File: config.mk
export PLATFORM = ihp-sg13g2
export DESIGN_NAME = id_exe_reg
export DESIGN_NICKNAME = d
export VERILOG_FILES = /design/src/rtl/id_exe_reg_pkg.sv /design/src/rtl/id_exe_reg.sv
export SDC_FILE = /design/constraint.sdc
export NUM_CORES = 1
export LEC_CHECK = 0
export ABC_AREA = 1
export BUFFER_PORTS_ARGS = -buffer_cell sg13g2_buf_1
export CAP_MARGIN = 20
export CORE_UTILIZATION = 35
export DETAILED_ROUTE_END_ITERATION = 8
export PLACE_DENSITY = 0.71
export SETUP_SLACK_MARGIN = 0.15
export SYNTH_ARGS = -nofsm -noshare
export SYNTH_HDL_FRONTEND = slang
export SYNTH_SLANG_ARGS = --single-unit
File: constraint.sdc
create_clock -name clk -period 0.85 [get_ports clk]
set_input_delay 0.2125 -clock clk [delete_from_list [all_inputs] [get_ports clk]]
set_output_delay 0.2125 -clock clk [all_outputs]
set_load 0.01 [all_outputs]
File: src/rtl/id_exe_reg_pkg.sv
// Shared core definitions for the ARM pipeline: datapath widths, ALU command
// encodings and the packed ID/EXE slot layout.
package id_exe_reg_pkg;

   localparam int WORD_W     = 32;
   localparam int REG_IDX_W  = 4;
   localparam int SHIFT_OP_W = 12;
   localparam int EXE_CMD_W  = 4;

   typedef logic [EXE_CMD_W-1:0] exe_cmd_t;

   // Several mnemonics share an ALU operation, so these are constants rather than an enum
   localparam exe_cmd_t EXE_NOP = 4'b0000;
   localparam exe_cmd_t EXE_MOV = 4'b0001;
   localparam exe_cmd_t EXE_MVN = 4'b1001;
   localparam exe_cmd_t EXE_ADD = 4'b0010;
   localparam exe_cmd_t EXE_ADC = 4'b0011;
   localparam exe_cmd_t EXE_SUB = 4'b0100;
   localparam exe_cmd_t EXE_SBC = 4'b0101;
   localparam exe_cmd_t EXE_AND = 4'b0110;
   localparam exe_cmd_t EXE_ORR = 4'b0111;
   localparam exe_cmd_t EXE_EOR = 4'b1000;
   localparam exe_cmd_t EXE_CMP = 4'b0100;
   localparam exe_cmd_t EXE_TST = 4'b0110;
   localparam exe_cmd_t EXE_LDR = 4'b0010;
   localparam exe_cmd_t EXE_STR = 4'b0010;

   typedef struct packed {
      logic                  valid;
      logic [WORD_W-1:0]     pc;
      logic [WORD_W-1:0]     valRn;
      logic [WORD_W-1:0]     valRm;
      logic [SHIFT_OP_W-1:0] shiftOperand;
      logic                  imm;
      exe_cmd_t              exeCmd;
      logic                  memREn;
      logic                  memWEn;
      logic                  wbEn;
      logic                  b;
      logic                  s;
      logic                  los;
      logic [REG_IDX_W-1:0]  dest;
      logic [REG_IDX_W-1:0]  src1;
      logic [REG_IDX_W-1:0]  src2;
      logic                  carry;
   } exe_slot_t;

   function automatic exe_slot_t bubbleSlot();
      exe_slot_t slot;
      slot        = '0;
      slot.exeCmd = EXE_NOP;
      return slot;
   endfunction

endpackage

File: src/rtl/id_exe_reg.sv
// ID/EXE pipeline register: captures decoded fields and operands at the end of
// ID, with stall (hold), flush (bubble) and a valid bit for squashed slots.
module id_exe_reg
   import id_exe_reg_pkg::*;
(
   input  logic                  clk,
   input  logic                  rst,
   input  logic                  stall,
   input  logic                  flush,
   input  logic                  id_valid,
   input  logic [WORD_W-1:0]     id_pc,
   input  logic [WORD_W-1:0]     id_val_rn,
   input  logic [WORD_W-1:0]     id_val_rm,
   input  logic [SHIFT_OP_W-1:0] id_shift_operand,
   input  logic                  id_imm,
   input  logic [EXE_CMD_W-1:0]  id_exe_cmd,
   input  logic                  id_mem_r_en,
   input  logic                  id_mem_w_en,
   input  logic                  id_wb_en,
   input  logic                  id_b,
   input  logic                  id_s,
   input  logic [REG_IDX_W-1:0]  id_dest,
   input  logic [REG_IDX_W-1:0]  id_src1,
   input  logic [REG_IDX_W-1:0]  id_src2,
   input  logic                  id_carry,
   output logic                  exe_valid,
   output logic                  exe_los,
   output logic [WORD_W-1:0]     exe_pc,
   output logic [WORD_W-1:0]     exe_val_rn,
   output logic [WORD_W-1:0]     exe_val_rm,
   output logic [SHIFT_OP_W-1:0] exe_shift_operand,
   output logic                  exe_imm,
   output logic [EXE_CMD_W-1:0]  exe_exe_cmd,
   output logic                  exe_mem_r_en,
   output logic                  exe_mem_w_en,
   output logic                  exe_wb_en,
   output logic                  exe_b,
   output logic                  exe_s,
   output logic [REG_IDX_W-1:0]  exe_dest,
   output logic [REG_IDX_W-1:0]  exe_src1,
   output logic [REG_IDX_W-1:0]  exe_src2,
   output logic                  exe_carry
);

   exe_slot_t r_slot;
   exe_slot_t w_loadSlot;
   exe_slot_t w_nextSlot;

   // An invalid ID slot still carries its data, but none of its side effects
   always_comb begin
      w_loadSlot              = '0;
      w_loadSlot.valid        = id_valid;
      w_loadSlot.pc           = id_pc;
      w_loadSlot.valRn        = id_val_rn;
      w_loadSlot.valRm        = id_val_rm;
      w_loadSlot.shiftOperand = id_shift_operand;
      w_loadSlot.imm          = id_imm;
      w_loadSlot.exeCmd       = id_exe_cmd;
      w_loadSlot.memREn       = id_valid & id_mem_r_en;
      w_loadSlot.memWEn       = id_valid & id_mem_w_en;
      w_loadSlot.wbEn         = id_valid & id_wb_en;
      w_loadSlot.b            = id_valid & id_b;
      w_loadSlot.s            = id_valid & id_s;
      w_loadSlot.los          = id_valid & (id_mem_r_en | id_mem_w_en);
      w_loadSlot.dest         = id_dest;
      w_loadSlot.src1         = id_src1;
      w_loadSlot.src2         = id_src2;
      w_loadSlot.carry        = id_carry;
   end

   // Flush beats stall so a stalled instruction behind a taken branch is discarded
   always_comb begin
      w_nextSlot = w_loadSlot;
      if (flush) begin
         w_nextSlot = bubbleSlot();
      end else if (stall) begin
         w_nextSlot = r_slot;
      end
   end

   always_ff @(posedge clk or negedge rst) begin
      if (!rst) begin
         r_slot <= bubbleSlot();
      end else begin
         r_slot <= w_nextSlot;
      end
   end

   assign exe_valid         = r_slot.valid;
   assign exe_los           = r_slot.los;
   assign exe_pc            = r_slot.pc;
   assign exe_val_rn        = r_slot.valRn;
   assign exe_val_rm        = r_slot.valRm;
   assign exe_shift_operand = r_slot.shiftOperand;
   assign exe_imm           = r_slot.imm;
   assign exe_exe_cmd       = r_slot.exeCmd;
   assign exe_mem_r_en      = r_slot.memREn;
   assign exe_mem_w_en      = r_slot.memWEn;
   assign exe_wb_en         = r_slot.wbEn;
   assign exe_b             = r_slot.b;
   assign exe_s             = r_slot.s;
   assign exe_dest          = r_slot.dest;
   assign exe_src1          = r_slot.src1;
   assign exe_src2          = r_slot.src2;
   assign exe_carry         = r_slot.carry;

   // A squashed slot must never write, touch memory, branch or set flags
   assert property (@(posedge clk) disable iff (!rst)
      !exe_valid |-> !(exe_wb_en | exe_mem_r_en | exe_mem_w_en | exe_b | exe_s));

endmodule

==> impl_metrics.json, run 1 <==
{
  "clock-sinks": 133,
  "syn_inst": 564,
  "htreeDepth": 5,
  "clkPwrFrac_pct": 42.0,
  "num_rows": 43,
  "crit_chain": "buf_2",
  "fin_crit_sh_pct": 103,
  "switching_share_pct": 17.3,
  "crit_family": "flip-flops",
  "viasPerCell": 5.29,
  "setup-tns-final_ns": -0.234,
  "cap_violations": 0,
  "first_global_vias": 6005,
  "synth_area_per_cell_sq_um": 17.2,
  "hold_viol": 0,
  "setup_viol": 30,
  "post-place-ws_ns": -0.159,
  "grt-ovfl-total": 0,
  "drc": 0,
  "critPathRequiredTime_ns": 0.64,
  "wl_metal2_mm": 18.5,
  "status": "finished with violations",
  "fin_skew_ns": 0,
  "io_buffer_count": 268,
  "antenna_found_initial": 0,
  "nNetsFinal": 1300,
  "clk_latency_ns": 0.36,
  "fin_ws_ns": -0.0218,
  "switching_power_mw": 3.25,
  "layout_commonest_cell": "buf_1",
  "gr-usage-all-layers_pct": 9.65,
  "yosys_register_bits": 133,
  "drv_fanout": 1,
  "slew_viol_final": 0,
  "synth_cell_types": 11,
  "finalNonFillerCells": 1167,
  "cpMaxStageDelayCell": "dfrbpq_1",
  "max-vdd-ir-drop_mv": 47.5,
  "die-area_sq_um": 40600,
  "crit_path_max_incr_delay_ns": 0.19,
  "wl_metal4_mm": 1.91,
  "dr.first_iter.drc_count": 375,
  "hold_path_class": "input pin to flop",
  "detail_route.wl_per_cell_microns": 28.6,
  "syn-num-nets": 700,
  "fp.dieH_microns": 202,
  "drive_gt1_share_pct": 26.6,
  "area_growth_pct": 80.6,
  "p_int_mw": 15.5,
  "end_kind": "output port",
  "start_kind": "flop",
  "cts_buffer_depth": 3,
  "p_leak_nw": 801,
  "yosys.area.top_type": "dfrbpq_1",
  "crit_type": "flop to output port",
  "comb_power_share_pct": 9.6,
  "path_clk_slew_ns": 0.02,
  "taps": 0,
  "power.total_mw": 18.8,
  "dp.cells": 902,
  "io-pin-count": 269,
  "root_buffer": "buf_8",
  "ys_top_cells_by_area": "dfrbpq_1, o21ai_1, nand2_1",
  "violations": "max-fanout violations, negative setup slack",
  "layout.cells.most_common_list": "buf_1, inv_1, nand2_1, o21ai_1, buf_8",
  "max_freq_ghz": 1.15,
  "seq_power_share_pct": 48.4,
  "gp_congestion": 0.566,
  "grt_max_degree": 17,
  "dr.pass1.iters": 4,
  "syn_area_sq_um": 9710,
  "grt_first_pass_wirelength_mm": 43.9,
  "yosys.area.top_type_share_pct": 67.1,
  "powerDensity_nw_per_um2": 1070,
  "antenna_cells": 0,
  "yosysSeqAreaShare_pct": 67.1,
  "design_area_sq_um": 17500,
  "die_x_microns": 202,
  "path_buf_inv": 1,
  "vias": 6173,
  "initial_utilization_pct": 36.0,
  "hpwl_mm": 19.9,
  "tightestPinTransition_ns": 0.171,
  "worstPathArrival_ns": 0.66,
  "rsz0062_at_grt": "true",
  "metal3_wirelength_mm": 12.9,
  "yosys_warnings": 1,
  "coreArea_sq_um": 27000,
  "post_dp_cell_area_sq_um": 12700,
  "ant_nets": 0,
  "wl_mm": 33.4,
  "numCtsBuffers": 49,
  "tritoncts": "done",
  "critPathMaxFanout": 2,
  "period_minus_slack_ns": 0.872,
  "slew_headroom_pct": 93.2
}
-- registers in the layout, summed over array words and instances, names as in the netlist, 4 cells and up --
signal / cells
exe_val_rn: 32
exe_dest: 4
exe_pc: 32
exe_src1: 4
exe_exe_cmd: 4
exe_val_rm: 32
exe_shift_operand: 12
exe_src2: 4
-- cell type report --
cell class | instances | area (sq um)
repair buffers | 576 | 6420
flip-flops and latches | 133 | 6630
inverters | 134 | 735
clock inverters | 5 | 27.2
clock buffers | 49 | 1500
multi-input cells | 270 | 2220
fillers | 1187 | 9460
-- worst register-to-register path, delay by kind of cell, from the launching register on --
family / cells / stage delay (ns)
flops: 1 / 0.19
compound gates: 1 / 0.10
buf+inv: 3 / 0.22
-- metal layers --
| layer | share of wire, % | GRT usage [%] |
|---|---|---|
| Metal5 | 0.19 | 0 |
| Metal4 | 5.7 | 0.121 |
| Metal3 | 39 | 14.3 |
| Metal2 | 55 | 25.3 |
-- synth_stat cells (all sizes together) --
cell type / instances
o21ai: 133
buf: 27
nor2: 1
nor2b: 1
dfrbpq: 133
inv: 134
nor3: 1
nand2: 134
-- path summary, 6_finish.rpt --
path	depth (start not counted)	endpoint	start	slack, ns
worst min register to register	2	exe_val_rn[3]$_DFFE_PN0P_	exe_val_rn[3]$_DFFE_PN0P_	0.30
worst max register to register	4	exe_shift_operand[9]$_DFFE_PN0P_	exe_shift_operand[9]$_DFFE_PN0P_	0.20
worst max-delay path	1	exe_pc[24]	exe_pc[24]$_DFFE_PN0P_	-0.02
max in group asynchronous	3	exe_pc[17]$_DFFE_PN0P_	rst	0.32
worst min-delay path	3	exe_val_rm[26]$_DFFE_PN0P_	id_val_rm[26]	0.02
min in group asynchronous	2	exe_val_rm[0]$_DFFE_PN0P_	rst	0.23
-- stage by stage --
step                      hold slack [ns]  utilization (%)
after floorplan                     0.293                -
after global placement              0.278             47.0
after detailed placement            0.286             47.0
after CTS                        0.000276             60.8
after global routing              0.00436             65.0
final                              0.0192             65.0
-- power by group through the flow --
| stage | Clock, mW | Sequential (mW) | Combinational [mW] |
|---|---|---|---|
| detailed placement | 0 | 9.05 | 1.11 |
| finish | 7.90 | 9.09 | 1.80 |
| global placement | 0 | 9.04 | 1.09 |
| floorplan | 0 | 9.11 | 0.341 |
| CTS | 7.91 | 9.00 | 1.51 |
| global route | 8.29 | 9.11 | 1.94 |
-- cell families (layout without fill, tap and decap cells) --
group | after synthesis | after routing | share of synthesized area, %
flops | 133 | 133 | 67.1
compound gates | 133 | 133 | 12.4
buf+inv | 161 | 764 | 10.1
simple gates | 137 | 137 | 10.3
-- what timing repair did --
item                       CTS  global route
setup endpoints to repair  133           138
hold endpoints to repair    61             3
hold buffers                61             3
gates resized for setup    160            97
setup buffers              105            42
(Power assumes the default switching activity.)
==> run 2: changes to the inputs <==
Settings changed: RECOVER_POWER set to 50.
==> run 2 against run 1 <==
The run still ends with max-fanout violations, negative setup slack unresolved. Global-route usage did not move. Setup slack got worse by 0.00076 ns. Clock skew did not move. Count of clock-buffer cells in the layout did not move. Highest routed layer unchanged. Critical path type unchanged. Die area did not move. Sequential share of layout area rose by 0.40 points. Cell area fell by 1.0%.
==> impl_metrics.json, run 2 (synthesized netlist as in run 1, its figures left out) <==
{
  "status": "finished with violations",
  "violations": "max-fanout violations, negative setup slack",
  "drc": 0,
  "path_clk_slew_ns": 0.03,
  "post_dp_cell_area_sq_um": 12700,
  "io-pin-count": 269,
  "max_freq_ghz": 1.15,
  "detail_route.wl_per_cell_microns": 28.6,
  "hold_viol": 0,
  "rrSetupSlack_ns": 0.20,
  "fp.dieH_microns": 202,
  "utilization_pct": 64.3,
  "die-area_sq_um": 40600,
  "initial_utilization_pct": 36.0,
  "die_x_microns": 202,
  "period_minus_slack_ns": 0.873,
  "numCtsBuffers": 49,
  "num_rows": 43,
  "tightestPinTransition_ns": 0.261,
  "fin_ws_ns": -0.0225,
  "finalNonFillerCells": 1167,
  "critPathRequiredTime_ns": 0.64,
  "fillers": 1204,
  "end_kind": "output port",
  "clk_latency_ns": 0.36,
  "area_growth_pct": 78.7,
  "fin_crit_sh_pct": 103,
  "taps": 0,
  "crit_family": "flip-flops",
  "reg2reg_to": "exe_shift_operand[9]$_DFFE_PN0P_",
  "drv_fanout": 1,
  "r2r_cells": 4,
  "layout_commonest_cell": "buf_1",
  "grt_max_degree": 17,
  "crit_path_max_incr_delay_ns": 0.20,
  "hpwl_mm": 19.9,
  "clock-sinks": 133,
  "coreArea_sq_um": 27000,
  "wl_mm": 33.4,
  "startpoint": "exe_src2[2]$_DFFE_PN0P_",
  "powerDensity_nw_per_um2": 1080,
  "dp.cells": 902,
  "cap_violations": 0,
  "dr.first_iter.drc_count": 315,
  "antenna_found_initial": 0,
  "ant_nets": 0,
  "antenna_cells": 0,
  "grt-ovfl-total": 0,
  "design_area_sq_um": 17400,
  "viasPerCell": 5.30,
  "p_leak_nw": 806,
  "min_to": "exe_val_rn[25]$_DFFE_PN0P_",
  "dr.pass1.iters": 4,
  "crit_chain": "buf_2",
  "min_path_cells": 3,
  "cpMaxStageDelayCell": "dfrbpq_1",
  "slew_viol_final": 0,
  "gp_congestion": 0.566,
  "grt_first_pass_wirelength_mm": 43.9,
  "vias": 6190,
  "nNetsFinal": 1300,
  "setup_viol": 29,
  "timing.rr.start": "exe_shift_operand[9]$_DFFE_PN0P_",
  "layout.cells.most_common_list": "buf_1, inv_1, nand2_1, o21ai_1, buf_8",
  "slew_headroom_pct": 89.6,
  "worst_hold_slack_ns": 0.0197,
  "cts_buffer_depth": 3,
  "worstPathArrival_ns": 0.66,
  "io_buffer_count": 268,
  "first_global_vias": 6005,
  "max-vdd-ir-drop_mv": 47.5,
  "hold_path_class": "input pin to flop",
  "crit_type": "flop to output port",
  "gr-usage-all-layers_pct": 9.65,
  "drive_gt1_share_pct": 25.3,
  "hold_start": "id_val_rn[25]",
  "root_buffer": "buf_8",
  "path_buf_inv": 1,
  "rsz0062_at_grt": "true",
  "htreeDepth": 5,
  "start_kind": "flop",
  "tritoncts": "done",
  "critPathMaxFanout": 2,
  "fin_skew_ns": 0
}
-- run 2: changes by cell type in the layout (fill, tap and decap cells not counted) --
cell	delta
buf_1	+14
buf_8	-10
inv_1	+1
buf_2	-3
inv_4	-1
buf_4	-1
-- run 2: worst max-delay path by stage --
stage                               endpoint  cells past startpoint
detailed placement  exe_mem_r_en$_DFFE_PN0P_                      6
finish                           exe_src2[2]                      1
floorplan              exe_pc[0]$_DFFE_PN0P_                      5
CTS                           exe_val_rm[10]                      1
global route                      exe_pc[24]                      1
global placement    exe_mem_r_en$_DFFE_PN0P_                      6
-- run 2: what timing repair did --
action / CTS / global route
endpoints found under the hold margin: 61 / 3
resized for setup: 160 / 97
setup buffers: 105 / 42
hold buffers: 61 / 3
cloned: 0 / 0
setup endpoints to repair: 133 / 138
-- run 2: final cells by class --
type / instances / area, sq um / share of cell area [%]
multi-input combinational: 270 / 2220 / 12.8
clock inverter: 5 / 27.2 / 0.157
clock buffer: 49 / 1500 / 8.67
inverter: 134 / 729 / 4.20
timing repair buffer: 576 / 6250 / 36.0
sequential: 133 / 6630 / 38.2
-- run 2: power by group --
part | internal [mW] | total, mW | switching (mW)
Clock | 5.59 | 7.91 | 2.32
Combinational | 0.976 | 1.76 | 0.780
Sequential | 8.94 | 9.09 | 0.149
Total | 15.5 | 18.7 | 3.25
-- run 2: tightest hold or removal path, cell delays in order --
cell     delay (ns)
buf_1          0.05
nand2_1        0.04
o21ai_1        0.04
-- run 2: metal layers --
| layer | up-vias | wire, microns | track usage [%] |
|---|---|---|---|
| Metal1 | 3029 | - | - |
| Metal2 | 2918 | 18500 | 25.3 |
| Metal3 | 237 | 13000 | 14.3 |
| Metal4 | 6 | 1850 | 0.121 |
| Metal5 | - | 19 | 0 |
-- run 2: metrics by stage --
step / setup slack (ns) / setup TNS [ns] / total power [mW]
floorplan: 0.0510 / 0 / 9.45
global placement: -0.146 / -12.56 / 10.1
detailed placement: -0.159 / -15.27 / 10.2
CTS: -0.0309 / -2.13 / 18.4
global route: -0.0681 / -5.21 / 19.3
finish: -0.0225 / -0.238 / 18.7
==> run 3: changes to the inputs <==
Settings changed: CORE_UTILIZATION 35 to 43, PLACE_DENSITY 0.71 to 0.84.
==> run 3 against run 2 <==
The flow still finishes with violations (max-fanout violations, negative setup slack). Wire length up 6.2%. Setup slack got worse by 0.0074 ns. Count of clock-buffer cells in the layout is the same. Combinational power about the same. Sequential share of layout area is 1.0 points higher. First-iteration DRC count increased by 100%. Register-to-register slack got worse by 0.09 ns. Flip-flop and latch count unchanged. Cell area shrank 2.5%. Final cell count is 2.9% lower. Non-clock buffer count is 34 lower. Critical endpoint is now exe_pc[27].
==> impl_metrics.json, run 3 (synthesized netlist as in run 1, its figures left out) <==
{
  "p_int_mw": 15.5,
  "cp.depth": 1,
  "fin_skew_ns": 0,
  "layout.cells.most_common_list": "buf_1, inv_1, nand2_1, o21ai_1, buf_8",
  "nNetsFinal": 1266,
  "critPathMaxFanout": 2,
  "io_buffer_count": 268,
  "ant_nets": 0,
  "layout_commonest_cell": "buf_1",
  "numCtsBuffers": 49,
  "clkPwrFrac_pct": 42.7,
  "seq_power_share_pct": 48.2,
  "detail_route.wl_per_cell_microns": 31.3,
  "num_rows": 39,
  "critPathRequiredTime_ns": 0.64,
  "comb_power_share_pct": 9.1,
  "max-vdd-ir-drop_mv": 14.0,
  "rsz0062_at_grt": "true",
  "crit_chain": "buf_2",
  "drc": 0,
  "wl_mm": 35.5,
  "crit_path_max_incr_delay_ns": 0.20,
  "max_freq_ghz": 1.14,
  "grt-ovfl-total": 0,
  "taps": 0,
  "path_buf_inv": 1,
  "tightestPinTransition_ns": 0.253,
  "powerDensity_nw_per_um2": 1120,
  "antenna_cells": 0,
  "hold_path_class": "input pin to flop",
  "r2r_cells": 4,
  "vias": 6461,
  "finalNonFillerCells": 1133,
  "grt_first_pass_wirelength_mm": 44.4,
  "first_global_vias": 5841,
  "gr-usage-all-layers_pct": 11.7,
  "initial_utilization_pct": 44.0,
  "grt_max_degree": 17,
  "clk_latency_ns": 0.36,
  "viasPerCell": 5.70,
  "slew_headroom_pct": 89.9,
  "crit_type": "flop to output port",
  "dp.cells": 894,
  "fp.dieH_microns": 185,
  "hold_viol": 0,
  "hpwl_mm": 19.7,
  "status": "finished with violations",
  "power.total_mw": 18.9,
  "clock-sinks": 133,
  "fin_crit_sh_pct": 104,
  "io-pin-count": 269,
  "coreArea_sq_um": 22100,
  "switching_share_pct": 18.2,
  "end_kind": "output port",
  "path_clk_slew_ns": 0.03,
  "violations": "max-fanout violations, negative setup slack",
  "htreeDepth": 5,
  "min_path_cells": 3,
  "die-area_sq_um": 34300,
  "dr.first_iter.drc_count": 641,
  "fin_ws_ns": -0.0300,
  "setup-tns-final_ns": -0.520,
  "tritoncts": "done",
  "slew_viol_final": 0,
  "setup_viol": 52,
  "root_buffer": "buf_8",
  "worstPathArrival_ns": 0.67,
  "die_x_microns": 185,
  "area_growth_pct": 74.3,
  "period_minus_slack_ns": 0.880,
  "cap_violations": 0,
  "post-place-ws_ns": -0.148,
  "drive_gt1_share_pct": 26.4,
  "start_kind": "flop",
  "dr.pass1.iters": 4,
  "drv_fanout": 1,
  "switching_power_mw": 3.43,
  "crit_family": "flip-flops",
  "utilization_pct": 76.7,
  "cpMaxStageDelayCell": "dfrbpq_1",
  "cts_buffer_depth": 3,
  "gp_congestion": 0.571,
  "antenna_found_initial": 0,
  "p_leak_nw": 525
}
run 3: routing by layer:
metal,up-vias,routed length (microns),global-route usage [%]
Metal5,-,51,0
Metal4,13,4180,2.25
Metal3,435,12500,15.6
Metal2,3061,18700,30.8
Metal1,2952,-,-
run 3: through the flow:
| stage | hold WS, ns | area (sq um) |
|---|---|---|
| floorplan | 0.293 | 9880 |
| global placement | 0.277 | 12700 |
| detailed placement | 0.283 | 12700 |
| CTS | 0.00119 | 15800 |
| global route | -0.0108 | 16900 |
| finish | 0.00727 | 16900 |
run 3: path summary, 6_finish.rpt:
check,startpoint,to,slack (ns)
worst min-delay path,id_val_rm[9],exe_val_rm[9]$_DFFE_PN0P_,0.007
min in group asynchronous,rst,exe_pc[4]$_DFFE_PN0P_,0.21
worst max register to register,exe_val_rn[3]$_DFFE_PN0P_,exe_val_rn[3]$_DFFE_PN0P_,0.11
max in group asynchronous,rst,exe_wb_en$_DFFE_PN0P_,0.08
worst min register to register,exe_val_rn[30]$_DFFE_PN0P_,exe_val_rn[30]$_DFFE_PN0P_,0.30
worst max-delay path,exe_pc[27]$_DFFE_PN0P_,exe_pc[27],-0.03
run 3: layout make-up:
type,count,area (sq um)
Fill cell,799,5150
Inverter,134,735
Sequential cell,133,6640
Timing Repair Buffer,542,5810
Clock buffer,49,1500
Clock inverter,5,27.2
Multi-Input combinational cell,270,2210
run 3: repair_timing:
item,CTS,global route
hold endpoints to repair,22,4
gates resized for setup,158,107
pin swaps,0,0
endpoints found under the setup margin,133,136
setup buffers,105,54
hold buffers,22,4
run 3: power by group through the flow:
stage,clock network (mW),logic [mW],registers (mW)
CTS,7.93,1.41,9.00
global route,8.39,1.84,9.12
floorplan,0,0.341,9.11
detailed placement,0,1.13,9.05
finish,8.06,1.73,9.10
global placement,0,1.10,9.04
